[src/rtl/serial_sub_pkg.sv]
// Shared FSM state type and default operand width for the bit-serial subtractor.
// No logic; no latency; no flow control.
// No handshake of its own; consumed by serial_subtractor.
package serial_sub_pkg;

    localparam int SUB_WIDTH_DEFAULT = 4;

    typedef enum logic [1:0] {
        IDLE  = 2'd0,
        SHIFT = 2'd1,
        HOLD  = 2'd2
    } state_t;

endpackage

[src/rtl/full_subtractor.sv]
// One-bit full subtractor cell: d = a - b - bin, bout when the bit underflows.
// Purely combinational, zero latency.
// No flow control.
module full_subtractor (
    input  logic a,
    input  logic b,
    input  logic bin,
    output logic d,
    output logic bout
);

    assign d    = a ^ b ^ bin;
    assign bout = (~a & b) | (~a & bin) | (b & bin);

endmodule

[src/rtl/serial_subtractor.sv]
// Bit-serial ripple-borrow subtractor, LSB first; SERIAL_SUB_OVERFLOW_EN adds the Ovf output.
// Latency: out_valid rises WIDTH cycles after the accept edge.
// Holds the result until out_ready; in_ready only in IDLE, so inputs in SHIFT/HOLD are ignored.
module serial_subtractor
    import serial_sub_pkg::*;
#(
    parameter int WIDTH = SUB_WIDTH_DEFAULT
) (
    input  logic             clk,
    input  logic             rst,
    input  logic             in_valid,
    output logic             in_ready,
    input  logic [WIDTH-1:0] A,
    input  logic [WIDTH-1:0] B,
    input  logic             Bin,
    output logic             out_valid,
    input  logic             out_ready,
    output logic [WIDTH-1:0] Diff,
    output logic             Bout
`ifdef SERIAL_SUB_OVERFLOW_EN
    ,
    output logic             Ovf
`endif
);

    localparam int                CNT_W = $clog2(WIDTH) + 1;
    localparam logic [CNT_W-1:0]  LAST  = CNT_W'(WIDTH - 1);

    state_t             state;
    logic [CNT_W-1:0]   cnt;
    logic [WIDTH-1:0]   a_sh;
    logic [WIDTH-1:0]   b_sh;
    logic               borrow_q;
    logic               d_bit;
    logic               b_bit;

    // Operands shift right so the cell always sees bit[cnt] at position 0.
    full_subtractor u_cell (
        .a    (a_sh[0]),
        .b    (b_sh[0]),
        .bin  (borrow_q),
        .d    (d_bit),
        .bout (b_bit)
    );

    assign in_ready = (state == IDLE);

    always_ff @(posedge clk) begin
        if (rst) begin
            state     <= IDLE;
            cnt       <= '0;
            a_sh      <= '0;
            b_sh      <= '0;
            borrow_q  <= 1'b0;
            Diff      <= '0;
            Bout      <= 1'b0;
            out_valid <= 1'b0;
`ifdef SERIAL_SUB_OVERFLOW_EN
            Ovf       <= 1'b0;
`endif
        end else begin
            case (state)
                IDLE: begin
                    if (in_valid) begin
                        a_sh     <= A;
                        b_sh     <= B;
                        borrow_q <= Bin;
                        cnt      <= '0;
                        Diff     <= '0;
                        Bout     <= 1'b0;
`ifdef SERIAL_SUB_OVERFLOW_EN
                        Ovf      <= 1'b0;
`endif
                        state    <= SHIFT;
                    end
                end
                SHIFT: begin
                    a_sh     <= a_sh >> 1;
                    b_sh     <= b_sh >> 1;
                    borrow_q <= b_bit;
                    Diff     <= {d_bit, Diff[WIDTH-1:1]};
                    cnt      <= cnt + CNT_W'(1);
                    if (cnt == LAST) begin
                        Bout      <= b_bit;
                        out_valid <= 1'b1;
`ifdef SERIAL_SUB_OVERFLOW_EN
                        // On the last bit the cell inputs are the operand MSBs.
                        Ovf       <= (a_sh[0] != b_sh[0]) && (d_bit != a_sh[0]);
`endif
                        state     <= HOLD;
                    end
                end
                HOLD: begin
                    if (out_ready) begin
                        out_valid <= 1'b0;
                        state     <= IDLE;
                    end
                end
                default: state <= IDLE;
            endcase
        end
    end

endmodule

[config.mk]
export PLATFORM = asap7
export DESIGN_NAME = serial_subtractor
export DESIGN_NICKNAME = d
export VERILOG_FILES = /design/src/rtl/serial_sub_pkg.sv /design/src/rtl/full_subtractor.sv /design/src/rtl/serial_subtractor.sv
export SDC_FILE = /design/constraint.sdc
export NUM_CORES = 1
export LEC_CHECK = 0
export ABC_AREA = 1
export CORE_MARGIN = 1
export CORE_UTILIZATION = 55
export CORNER = BC
export DETAILED_ROUTE_END_ITERATION = 12
export DONT_BUFFER_PORTS = 1
export PLACE_DENSITY = 0.73
export SLEW_MARGIN = 20
export SYNTH_ARGS = -nofsm -noshare
export SYNTH_HDL_FRONTEND = slang
export SYNTH_SLANG_ARGS = --single-unit
[constraint.sdc]
# times in ps, capacitances in fF
create_clock -name clk -period 226 [get_ports clk]
set_input_delay 56.5 -clock clk [delete_from_list [all_inputs] [get_ports clk]]
set_output_delay 56.5 -clock clk [all_outputs]
set_load 2 [all_outputs]
-- After elaboration in Yosys (flattened, before gate mapping)
Cells that the tools add are included.
- equal/unequal tests: 6
- bitwise logic cells: 8
- add/sub/neg operators: 1
- muxes and demuxes: 20
- reduce and logical (&&, ||, !) cells: 7
- operators by type and width (cell ; number):
    $pmux 4 s2 ; 3
    $mux 4 ; 3
    $reduce_and 3->1 ; 3
    $mux 2 ; 3
    $ne 2x2->1 const B ; 3
    $pmux 1 s2 ; 3
    $pmux 2 s3 ; 1
    $pmux 3 s2 ; 1
    $mux 1 ; 5
    $reduce_bool 2->1 ; 2
    $add 3x1->3 const B ; 1
    $and 1x1->1 ; 3
    $eq 3x2->1 const B ; 1
    $mux 3 ; 1
    $eq 2x1->1 const B ; 1
    $eq 2x2->1 const B ; 1
    $logic_not 2->1 ; 1
    $or 1x1->1 ; 2
    $reduce_and 2->1 ; 1
    $xor 1x1->1 ; 2
    $not 1->1 ; 1
- register bits after elaboration: 20
- output and inout bits: 7
- word-level logic and storage cells: 50
- input port bits: 13

-- Longest topological paths before layout
Gate-level depths: netlist of the first run.
- word-level depth: 6
- depth in mapped cells: 7
- gate-level depth less buffers: 6

-- Cells and area by module
Synthesis of the first run repeated with hierarchy kept, for this count alone.
- cells, all modules: 113
- area, all modules: 14.609 um^2
- modules (own cells, without submodules) (module ; area each (um^2) ; times used ; cells an instance ; sequential area each (um^2)):
    serial_subtractor ; 14.259 ; 1 ; 110 ; 5.832
    full_subtractor ; 0.350 ; 1 ; 3 ; 0.000

-- Worst setup path after synthesis of the first run
OpenSTA, ideal clock, no wires.
- path type: register -> register
- start point: reg state[0]
- end point: reg borrow_q
- path slack: 71.3 ps
- setup time: 15.3 ps
- buffers on the path: 1
- cell stages (with the launch flop): 6
- arrival: 139.3 ps
- data required time: 210.7 ps
- clock period less this slack: 154.7 ps
- cells stage by stage: DFFHQNx1 INVx4 OAI21x1 BUFx6f AO21x1 AOI21x1
- longest elaborated chain between the ends: 3
- elaborated cells between the ends (all ways): 6
- those cells by class: eq/ne: 2; mux: 1; reduce/logical: 3
- RTL lines (element ; RTL line ; text):
    from (decl) ; serial_subtractor.sv:29 ; state_t state;
    from (signal assigned) ; serial_subtractor.sv:50 ; state <= IDLE;
    from (signal assigned) ; serial_subtractor.sv:74 ; state <= SHIFT;
    from (signal assigned) ; serial_subtractor.sv:90 ; state <= HOLD;
    $eq 2x1->1 / $logic_not 2->1 (equally long branches) ; serial_subtractor.sv:62 ; case (state)
    $reduce_bool 2->1 (no line) / $ne 2x2->1 (equally long branches) ; - ;
    $reduce_and 2->1 (no line) ; - ;
    to (signal assigned) ; serial_subtractor.sv:67 ; borrow_q <= Bin;
    to (signal assigned) ; serial_subtractor.sv:80 ; borrow_q <= b_bit;
    to (decl) ; serial_subtractor.sv:33 ; logic borrow_q;
Several ways; a longest one is shown, not always the timed one.
A chain may end at the register's enable or synchronous reset.

-- Final worst setup path of the first run
- start point: reg state[0]
- end point: out in_ready
- longest elaborated chain between the ends: 1
- RTL lines (element ; RTL line ; text):
    $logic_not 2->1 ; serial_subtractor.sv:46 ; assign in_ready = (state == IDLE);
    to (decl) ; serial_subtractor.sv:12 ; output logic in_ready,
No other way between the ends.

==> impl_metrics.py, run 1 <==
metrics = {
    "synth": {
        "ys_seq_area_share_pct": 38.9,
        "synth_seq_cells": 20,
        "synth_fa_ha_area_share_pct": 0,
        "synth-compound-area-share_pct": 32.3,
        "synth_cell_types": 20,
        "synthXorXnorAreaFrac_pct": 0,
        "syn_area_sq_um": 15.0,
        "syn_inst": 118,
        "synth.avg_cell_area_sq_um": 0.127,
        "synth-warning-count": 1,
        "synthSimpleGateAreaFrac_pct": 20.0,
        "synth_comb_area_leader": "compound AO/OA/AOI/OAI gates",
        "synth_nets": 131,
    },
    "worst_setup_path": {
        "end_kind": "output port",
        "critical_path_class": "register to output port",
        "cp_data_required_time_ps": 170,
        "cp-startpoint": "state[0]",
        "reg2reg_from": "state[0]",
        "ff2ff_path_depth": 5,
        "startpoint_type": "register",
        "path_cells": "AND2x2",
        "cp_top_family": "flip-flops",
        "path_buf_inv": 0,
        "cp_slowest_cell": "DFFHQNx1",
        "r2r_setup_slack_ps": 56,
        "arrival_ps": 126,
        "max_stage_delay_ps": 61,
        "cp_max_fo": 5,
        "cp.depth": 1,
    },
    "timing": {
        "finalClockSkew_ps": 2.71,
        "period_share_pct": 80.8,
        "fmax_mhz": 5480,
        "tightest_slew_ps": 69.0,
        "rsz0062_at_grt": "false",
        "min_period_ps": 183,
        "hold_viol_final": 0,
        "fin_tns_setup_ps": 0,
        "setup_violations": 0,
        "drv_slew": 0,
        "relSlewSlack_pct": 78.4,
    },
    "route": {
        "drt_iter0_drc": 13,
        "num_vias": 938,
        "routed_via_density": 6.01,
        "wl_m3_um": 117,
        "route.final.wire_length_um": 226,
        "wl_m4_um": 26,
        "antenna_left": 0,
        "drc": 0,
        "detail_route.wirelength.m2_um": 74,
        "firstDrtPassIters": 2,
        "drt-wirelength-per-cell_um": 1.45,
    },
    "floorplanning": {
        "die_w_um": 7.22,
        "core_area_sq_um": 26.6,
        "die_h_um": 7.22,
        "boundaryPins": 20,
        "start_util_pct": 56.4,
        "num_rows": 19,
        "die_area_sq_um": 52.2,
    },
    "global_route": {
        "grt_start_max_net_pins": 18,
        "globalRouteTotalUtil_pct": 6.14,
        "grt-ovfl-total": 0,
        "grt_pass1_vias": 986,
        "grt_pass1_wl_um": 406,
    },
    "power_and_ir_drop": {
        "power.switching_w": 0.0000794,
        "irDropWorstVdd_v": 0.00678,
        "p_leak_nw": 8.69,
        "p_sw_share_pct": 29.3,
        "pwr-share-seq_pct": 55.2,
        "combPwrFrac_pct": 18.6,
        "clock_power_share_pct": 26.2,
        "power.internal_w": 0.000191,
        "power_density_nw_per_um2": 16900,
    },
    "job": {
        "cap_violations": 0,
    },
    "cells_and_area": {
        "fin_util_pct": 60.1,
        "fin_nets": 132,
        "nFillCells": 155,
        "mostFrequentLayoutCell": "DFFHQNx1",
        "synthToLayoutAreaGrowth_pct": 6.61,
        "layout_common_cells": "20 x DFFHQNx1, 16 x NAND2x1, 16 x AOI21x1",
        "final_layout_size_suffix_gt1_share_pct": 18.6,
        "n_antenna_cell": 0,
    },
    "clocking": {
        "cts_made_buffers": 3,
        "hold_buffers": 0,
        "tritoncts": "done",
        "cts_sinks": 20,
        "root_buffer": "BUFx2",
        "cts_setup_buffers": 0,
        "clk_pin_slew_worst_paths_ps": 26,
        "cts-htree-levels": 1,
        "insertion_delay_ps": 35,
        "cts_resized": 0,
        "cts_buffer_depth": 2,
    },
    "status": {
        "outcome": "completed",
    },
    "min_path": {
        "worstHoldPathType": "primary input to register",
        "min_from": "rst",
        "hold-path-cell-count": 1,
    },
    "placed_design": {
        "io_buffers": 0,
        "dp.final_hpwl_um": 175,
        "place_congestion": 0.484,
    },
}
final timing paths:
kind | endpoint
max reg2reg | borrow_q
max | in_ready
min | state[1]
min reg2reg | out_valid
power by group through the flow:
stage               combinational, W  clock [W]  sequential (W)
floorplan                  0.0000511          0        0.000154
global placement           0.0000497          0        0.000155
detailed placement         0.0000506          0        0.000155
CTS                        0.0000507  0.0000721        0.000150
global route               0.0000531  0.0000749        0.000150
finish                     0.0000503  0.0000711        0.000150
Yosys cell counts, drive strengths merged:
master | count | share of area, %
AND2 | 1 | 0.58
AOI21 | 16 | 12
OR2 | 1 | 0.58
DFFHQN | 20 | 39
OA211 | 1 | 0.78
NOR2 | 10 | 6.2
BUF | 5 | 3.6
OAI21 | 3 | 2.3
AOI211 | 1 | 1.2
INV | 16 | 5.2
NAND2 | 17 | 10
AND3 | 4 | 2.3
AOI22 | 3 | 2.9
AO21 | 10 | 5.8
OA21 | 10 | 6.8
area by class of cell:
type	instances	area, sq um	share of cell area, %
flip-flops and latches	20	5.83	36.5
multi-input cells	77	7.84	49.0
inverters	16	0.787	4.92
clock buffers	4	0.335	2.10
well taps	38	1.11	6.93
repair buffers	1	0.0875	0.547
sequential cells by signal (all words and copies together), names as in the netlist:
register,flops
state,2
b_sh,4
Diff,4
borrow_q,1
a_sh,4
out_valid,1
cnt,3
Bout,1
per-layer routing:
metal	share of wire [%]	track usage (%)
M2	33	12.4
M4	12	2.62
M5	3.5	1.84
M7	0	0
M3	52	13.0
M6	0	0
metrics by stage:
step,hold WS (ps),cells,total power (W),instance area [sq um],worst slack (ps)
final,13.8,156,0.000271,16.0,43.5
after global routing,13.5,156,0.000278,16.0,38.9
after CTS,13.7,156,0.000272,16.0,43.4
after detailed placement,37.1,152,0.000205,15.7,55.1
after global placement,36.0,152,0.000204,15.7,58.6
after floorplan,35.1,118,0.000205,15.0,71.3
kinds of logic after synthesis:
family | count (synthesis)
AOI/OAI and AO/OA | 44
buffers and inverters | 21
DFF | 20
and+or+nand+nor | 33
No activity file was read; power rests on OpenSTA's default activity.
==> run 2: changes to the inputs <==
--- a/config.mk
+++ b/config.mk
@@ -11,7 +11,7 @@
 export CORNER = BC
 export DETAILED_ROUTE_END_ITERATION = 12
 export DONT_BUFFER_PORTS = 1
-export PLACE_DENSITY = 0.73
+export PLACE_DENSITY = 0.76
 export SLEW_MARGIN = 20
 export SYNTH_ARGS = -nofsm -noshare
 export SYNTH_HDL_FRONTEND = slang
==> constraint.sdc (replaced) <==
# times in ps, capacitances in fF
create_clock -name clk -period 160 [get_ports clk]
set_input_delay 40 -clock clk [delete_from_list [all_inputs] [get_ports clk]]
set_output_delay 40 -clock clk [all_outputs]
set_load 2 [all_outputs]
==> run 2 against run 1 <==
  * Hold slack lost 6.3 ps
  * Core utilization rose by 1.8 points
  * Register-to-register slack worse by 40 ps
  * Clock-buffer cell count is 1 lower
  * Sequential power grew 39%
  * Clock power grew 19%
  * Non-clock buffer count grew 7
  * Worst setup slack worse by 40 ps
==> impl_metrics.py, run 2 (same netlist as run 1, synthesis figures left out) <==
metrics = {
    "route": {
        "drt-wirelength-per-cell_um": 1.44,
        "routed_via_density": 5.88,
        "drc": 0,
        "wl_m4_um": 18,
        "top_layer_used": "M5",
        "detail_route.wirelength.m2_um": 92,
        "num_vias": 953,
        "antenna_left": 0,
        "wl_m3_um": 111,
        "drt_iter0_drc": 37,
        "firstDrtPassIters": 2,
        "route.final.wire_length_um": 234,
    },
    "power_and_ir_drop": {
        "power_density_nw_per_um2": 22600,
        "irDropWorstVdd_v": 0.00936,
        "p_leak_nw": 9.30,
    },
    "floorplanning": {
        "start_util_pct": 56.4,
        "num_rows": 19,
        "core_area_sq_um": 26.6,
        "boundaryPins": 20,
        "die_w_um": 7.22,
        "die_area_sq_um": 52.2,
        "die_h_um": 7.22,
    },
    "worst_setup_path": {
        "reg2reg_from": "state[0]",
        "r2r_setup_slack_ps": 16,
        "cp_data_required_time_ps": 120,
        "startpoint_type": "register",
        "critical_path_class": "register to output port",
        "cp-startpoint": "state[0]",
        "arrival_ps": 116,
        "end_kind": "output port",
        "cp_max_fo": 4,
    },
    "timing": {
        "relSlewSlack_pct": 80.8,
        "finalClockSkew_ps": 2.41,
        "setup_violations": 0,
        "tightest_slew_ps": 61.4,
        "min_period_ps": 156,
        "hold_viol_final": 0,
        "period_share_pct": 97.5,
        "fmax_mhz": 6410,
        "drv_slew": 0,
        "fin_tns_setup_ps": 0,
        "rsz0062_at_grt": "false",
    },
    "cells_and_area": {
        "fin_nets": 139,
        "nFillCells": 146,
        "final_layout_size_suffix_gt1_share_pct": 23.4,
        "n_antenna_cell": 0,
        "synthToLayoutAreaGrowth_pct": 9.81,
        "top_regs": "Diff (4), a_sh (4), b_sh (4)",
        "fin_util_pct": 62.0,
        "mostFrequentLayoutCell": "DFFHQNx1",
        "layout_common_cells": "19 x DFFHQNx1, 16 x NAND2x1, 16 x AOI21x1",
    },
    "global_route": {
        "grt_pass1_vias": 968,
        "grt_pass1_wl_um": 410,
        "grt_start_max_net_pins": 18,
        "globalRouteTotalUtil_pct": 6.23,
        "grt-ovfl-total": 0,
    },
    "clocking": {
        "tritoncts": "done",
        "cts_made_buffers": 3,
        "cts-htree-levels": 1,
        "clk_pin_slew_worst_paths_ps": 26,
        "cts_buffer_depth": 2,
        "cts_sinks": 20,
        "root_buffer": "BUFx2",
        "insertion_delay_ps": 34,
    },
    "placed_design": {
        "io_buffers": 0,
        "place_congestion": 0.480,
        "dp.final_hpwl_um": 172,
    },
    "min_path": {
        "min_from": "rst",
        "worstHoldPathType": "primary input to register",
    },
    "job": {
        "cap_violations": 0,
    },
    "status": {
        "outcome": "completed",
    },
}
==> run 2: cell types whose count changed in the layout (fill, tap and decap cells not counted) <==
cell and delta:
BUFx4f -1, BUFx2 +2, BUFx3 +5, DFFHQNx2 +1, DFFHQNx1 -1
==> run 2: worst paths after layout <==
path | endpoint | cells after the start
worst min-delay path | b_sh[1] | 2
worst min register to register | out_valid | 1
worst max-delay path | in_ready | 2
worst max register to register | Bout | 7
==> run 2: per-stage QoR <==
step	total power, W	setup slack, ps	area (sq um)	std cells	hold WS, ps
finish	0.000373	3.96	16.5	162	7.44
global route	0.000383	0.108	16.5	162	6.38
CTS	0.000374	4.13	16.5	162	6.89
detailed placement	0.000292	14.6	15.9	155	36.6
global placement	0.000291	16.4	15.9	155	35.8
floorplan	0.000290	5.33	15.0	118	35.1
==> run 2: what timing repair did <==
item	in CTS	in global routing
hold endpoints to repair	4	0
hold buffers	2	0
setup endpoints to repair	1	0
setup buffers	2	0
resized for setup	1	0
==> run 2: final cells by class <==
| type | instances | area [sq um] | area share [%] |
|---|---|---|---|
| multi-input cells | 77 | 7.84 | 47.6 |
| flip-flops and latches | 20 | 5.85 | 35.5 |
| well taps | 38 | 1.11 | 6.73 |
| inverters | 16 | 0.787 | 4.78 |
| repair buffers | 8 | 0.671 | 4.07 |
| clock buffers | 3 | 0.219 | 1.33 |
==> run 2: critical path, stage by stage, from the launching register on <==
cell	delay, ps
DFFHQNx1	41
BUFx3	20
AND2x2	21
==> run 2: power by group <==
part	switching, W	total [W]	internal (W)
logic	0.0000464	0.0000790	0.0000325
registers	0.00000842	0.000209	0.000201
clock network	0.0000587	0.0000844	0.0000258
total	0.000114	0.000373	0.000259
==> run 2: layer usage <==
layer / vias up / global-route usage [%]
M6: 0 / 0
M4: 16 / 2.38
M1: 398 / -
M5: 0 / 2.68
M3: 35 / 12.0
M2: 504 / 13.5
M7: - / 0
==> run 3: changes to the inputs <==
--- a/config.mk
+++ b/config.mk
@@ -9,6 +9,7 @@
 export CORE_MARGIN = 1
 export CORE_UTILIZATION = 55
 export CORNER = BC
+export CTS_BUF_LIST = BUFx8_ASAP7_75t_R
 export DETAILED_ROUTE_END_ITERATION = 12
 export DONT_BUFFER_PORTS = 1
 export PLACE_DENSITY = 0.76
==> run 3 against run 2 <==
  * Clock-buffer cell count did not move
  * Worst setup slack improved by 3.1 ps
  * First-iteration DRC count fell by 35%
  * Core utilization rose by 0.60 points
  * Clock power rose by 73%
  * Register-to-register slack improved by 2 ps
  * Die area did not move
  * Maximum frequency rose by 2.0%
  * Sequential power barely moved
  * Clock skew fell by 0.84 ps
  * Global-route usage fell by 0.17 points
==> impl_metrics.py, run 3 (same netlist as run 1, synthesis figures left out) <==
metrics = {
    "worst_setup_path": {
        "end_kind": "output port",
        "ff2ff_path_depth": 6,
        "cp_data_required_time_ps": 120,
        "path_cells": "BUFx3, AND2x2",
        "path_buf_inv": 1,
        "r2r_setup_slack_ps": 18,
        "critical_path_class": "register to output port",
        "arrival_ps": 113,
        "cp-endpoint": "in_ready",
        "cp_slowest_cell": "DFFHQNx1",
        "max_stage_delay_ps": 38,
        "cp-startpoint": "state[0]",
        "cp_max_fo": 4,
        "cp.depth": 2,
        "reg2reg_from": "state[0]",
        "cp_top_family": "flip-flops",
        "startpoint_type": "register",
        "r2r-end": "borrow_q",
    },
    "floorplanning": {
        "die_h_um": 7.22,
        "die_area_sq_um": 52.2,
        "num_rows": 19,
        "core_area_sq_um": 26.6,
        "die_w_um": 7.22,
        "boundaryPins": 20,
        "start_util_pct": 56.4,
    },
    "clocking": {
        "insertion_delay_ps": 34,
        "root_buffer": "BUFx8",
        "cts_made_buffers": 3,
        "tritoncts": "done",
        "clk_pin_slew_worst_paths_ps": 12,
        "cts_sinks": 20,
        "cts_buffer_depth": 2,
        "cts-htree-levels": 1,
    },
    "placed_design": {
        "place_congestion": 0.480,
        "io_buffers": 0,
        "dp.final_hpwl_um": 172,
        "dpl_cell_area_sq_um": 15.9,
    },
    "cells_and_area": {
        "final_area_sq_um": 16.6,
        "fin_nets": 137,
        "layout_common_cells": "19 x DFFHQNx1, 16 x NAND2x1, 16 x AOI21x1",
        "n_antenna_cell": 0,
        "synthToLayoutAreaGrowth_pct": 10.9,
        "top_regs": "Diff (4), a_sh (4), b_sh (4)",
        "final_layout_size_suffix_gt1_share_pct": 22.1,
        "mostFrequentLayoutCell": "DFFHQNx1",
    },
    "route": {
        "route.final.wire_length_um": 228,
        "drt-wirelength-per-cell_um": 1.43,
        "firstDrtPassIters": 2,
        "drt_iter0_drc": 24,
        "drc": 0,
        "routed_via_density": 6.03,
        "antenna_left": 0,
        "num_vias": 965,
    },
    "global_route": {
        "grt-ovfl-total": 0,
        "grt_pass1_vias": 967,
        "grt_pass1_wl_um": 401,
        "globalRouteTotalUtil_pct": 6.06,
        "grt_start_max_net_pins": 18,
    },
    "min_path": {
        "worstHoldPathType": "primary input to register",
    },
    "timing": {
        "fin_tns_setup_ps": 0,
        "relSlewSlack_pct": 80.9,
        "tightest_slew_ps": 61.3,
        "setup_violations": 0,
        "rsz0062_at_grt": "false",
        "fmax_mhz": 6540,
        "finalClockSkew_ps": 1.57,
        "period_share_pct": 95.6,
        "hold_viol_final": 0,
        "min_period_ps": 153,
        "drv_slew": 0,
    },
    "power_and_ir_drop": {
        "irDropWorstVdd_v": 0.0115,
        "p_leak_nw": 9.54,
        "power_density_nw_per_um2": 26100,
    },
    "job": {
        "cap_violations": 0,
    },
    "status": {
        "outcome": "completed",
    },
}
run 3: cell count changes in the layout (fill, tap and decap cells not counted), sizes merged:
cell | previous run | this run
BUF | 11 | 9
run 3: power by group:
part           switching (W)  internal [W]  total [W]
registers         0.00000839      0.000203   0.000211
logic              0.0000447     0.0000316  0.0000763
clock network      0.0000609     0.0000853   0.000146
total               0.000114      0.000320   0.000434
run 3: worst min-delay path by stage:
stage                     cells past startpoint   endpoint  startpoint  slack [ps]
after floorplan                               1  out_valid   out_valid          35
after global placement                        1  out_valid   out_valid          36
after detailed placement                      1  out_valid   out_valid          37
after CTS                                     1       Bout         rst         0.6
after global routing                          1     cnt[1]         rst         0.6
final                                         1     cnt[1]         rst           2
run 3: area by class of cell:
cell class,instances,area [sq um]
Clock buffer,3,0.525
Multi-Input combinational cell,77,7.84
Sequential cell,20,5.85
Tap cell,38,1.11
Inverter,16,0.787
Fill cell,147,9.96
Timing Repair Buffer,6,0.525
run 3: through the flow:
stage / utilization (%) / total power, W / worst slack [ps] / hold WS (ps) / instances
CTS: 62.6 / 0.000436 / 7.89 / 0.579 / 160
floorplan: - / 0.000290 / 5.33 / 35.1 / 118
global route: 62.6 / 0.000445 / 4.80 / 0.565 / 160
finish: 62.6 / 0.000434 / 7.09 / 1.82 / 160
detailed placement: 59.9 / 0.000292 / 14.6 / 36.6 / 155
global placement: 59.9 / 0.000291 / 16.4 / 35.8 / 155
run 3: repair_timing:
item                                    CTS  global route
endpoints found under the hold margin     0             0
gates resized for setup                   1             0
setup buffers                             2             0
hold buffers                              0             0
endpoints found under the setup margin    1             0
run 3: routing by layer:
layer	wire (um)	GRT usage, %	vias to the layer above
M4	19	2.62	18
M2	92	13.2	513
M1	-	-	394
M3	104	11.4	40
M6	0	0	0
M5	12	2.68	0
M7	0	0	-
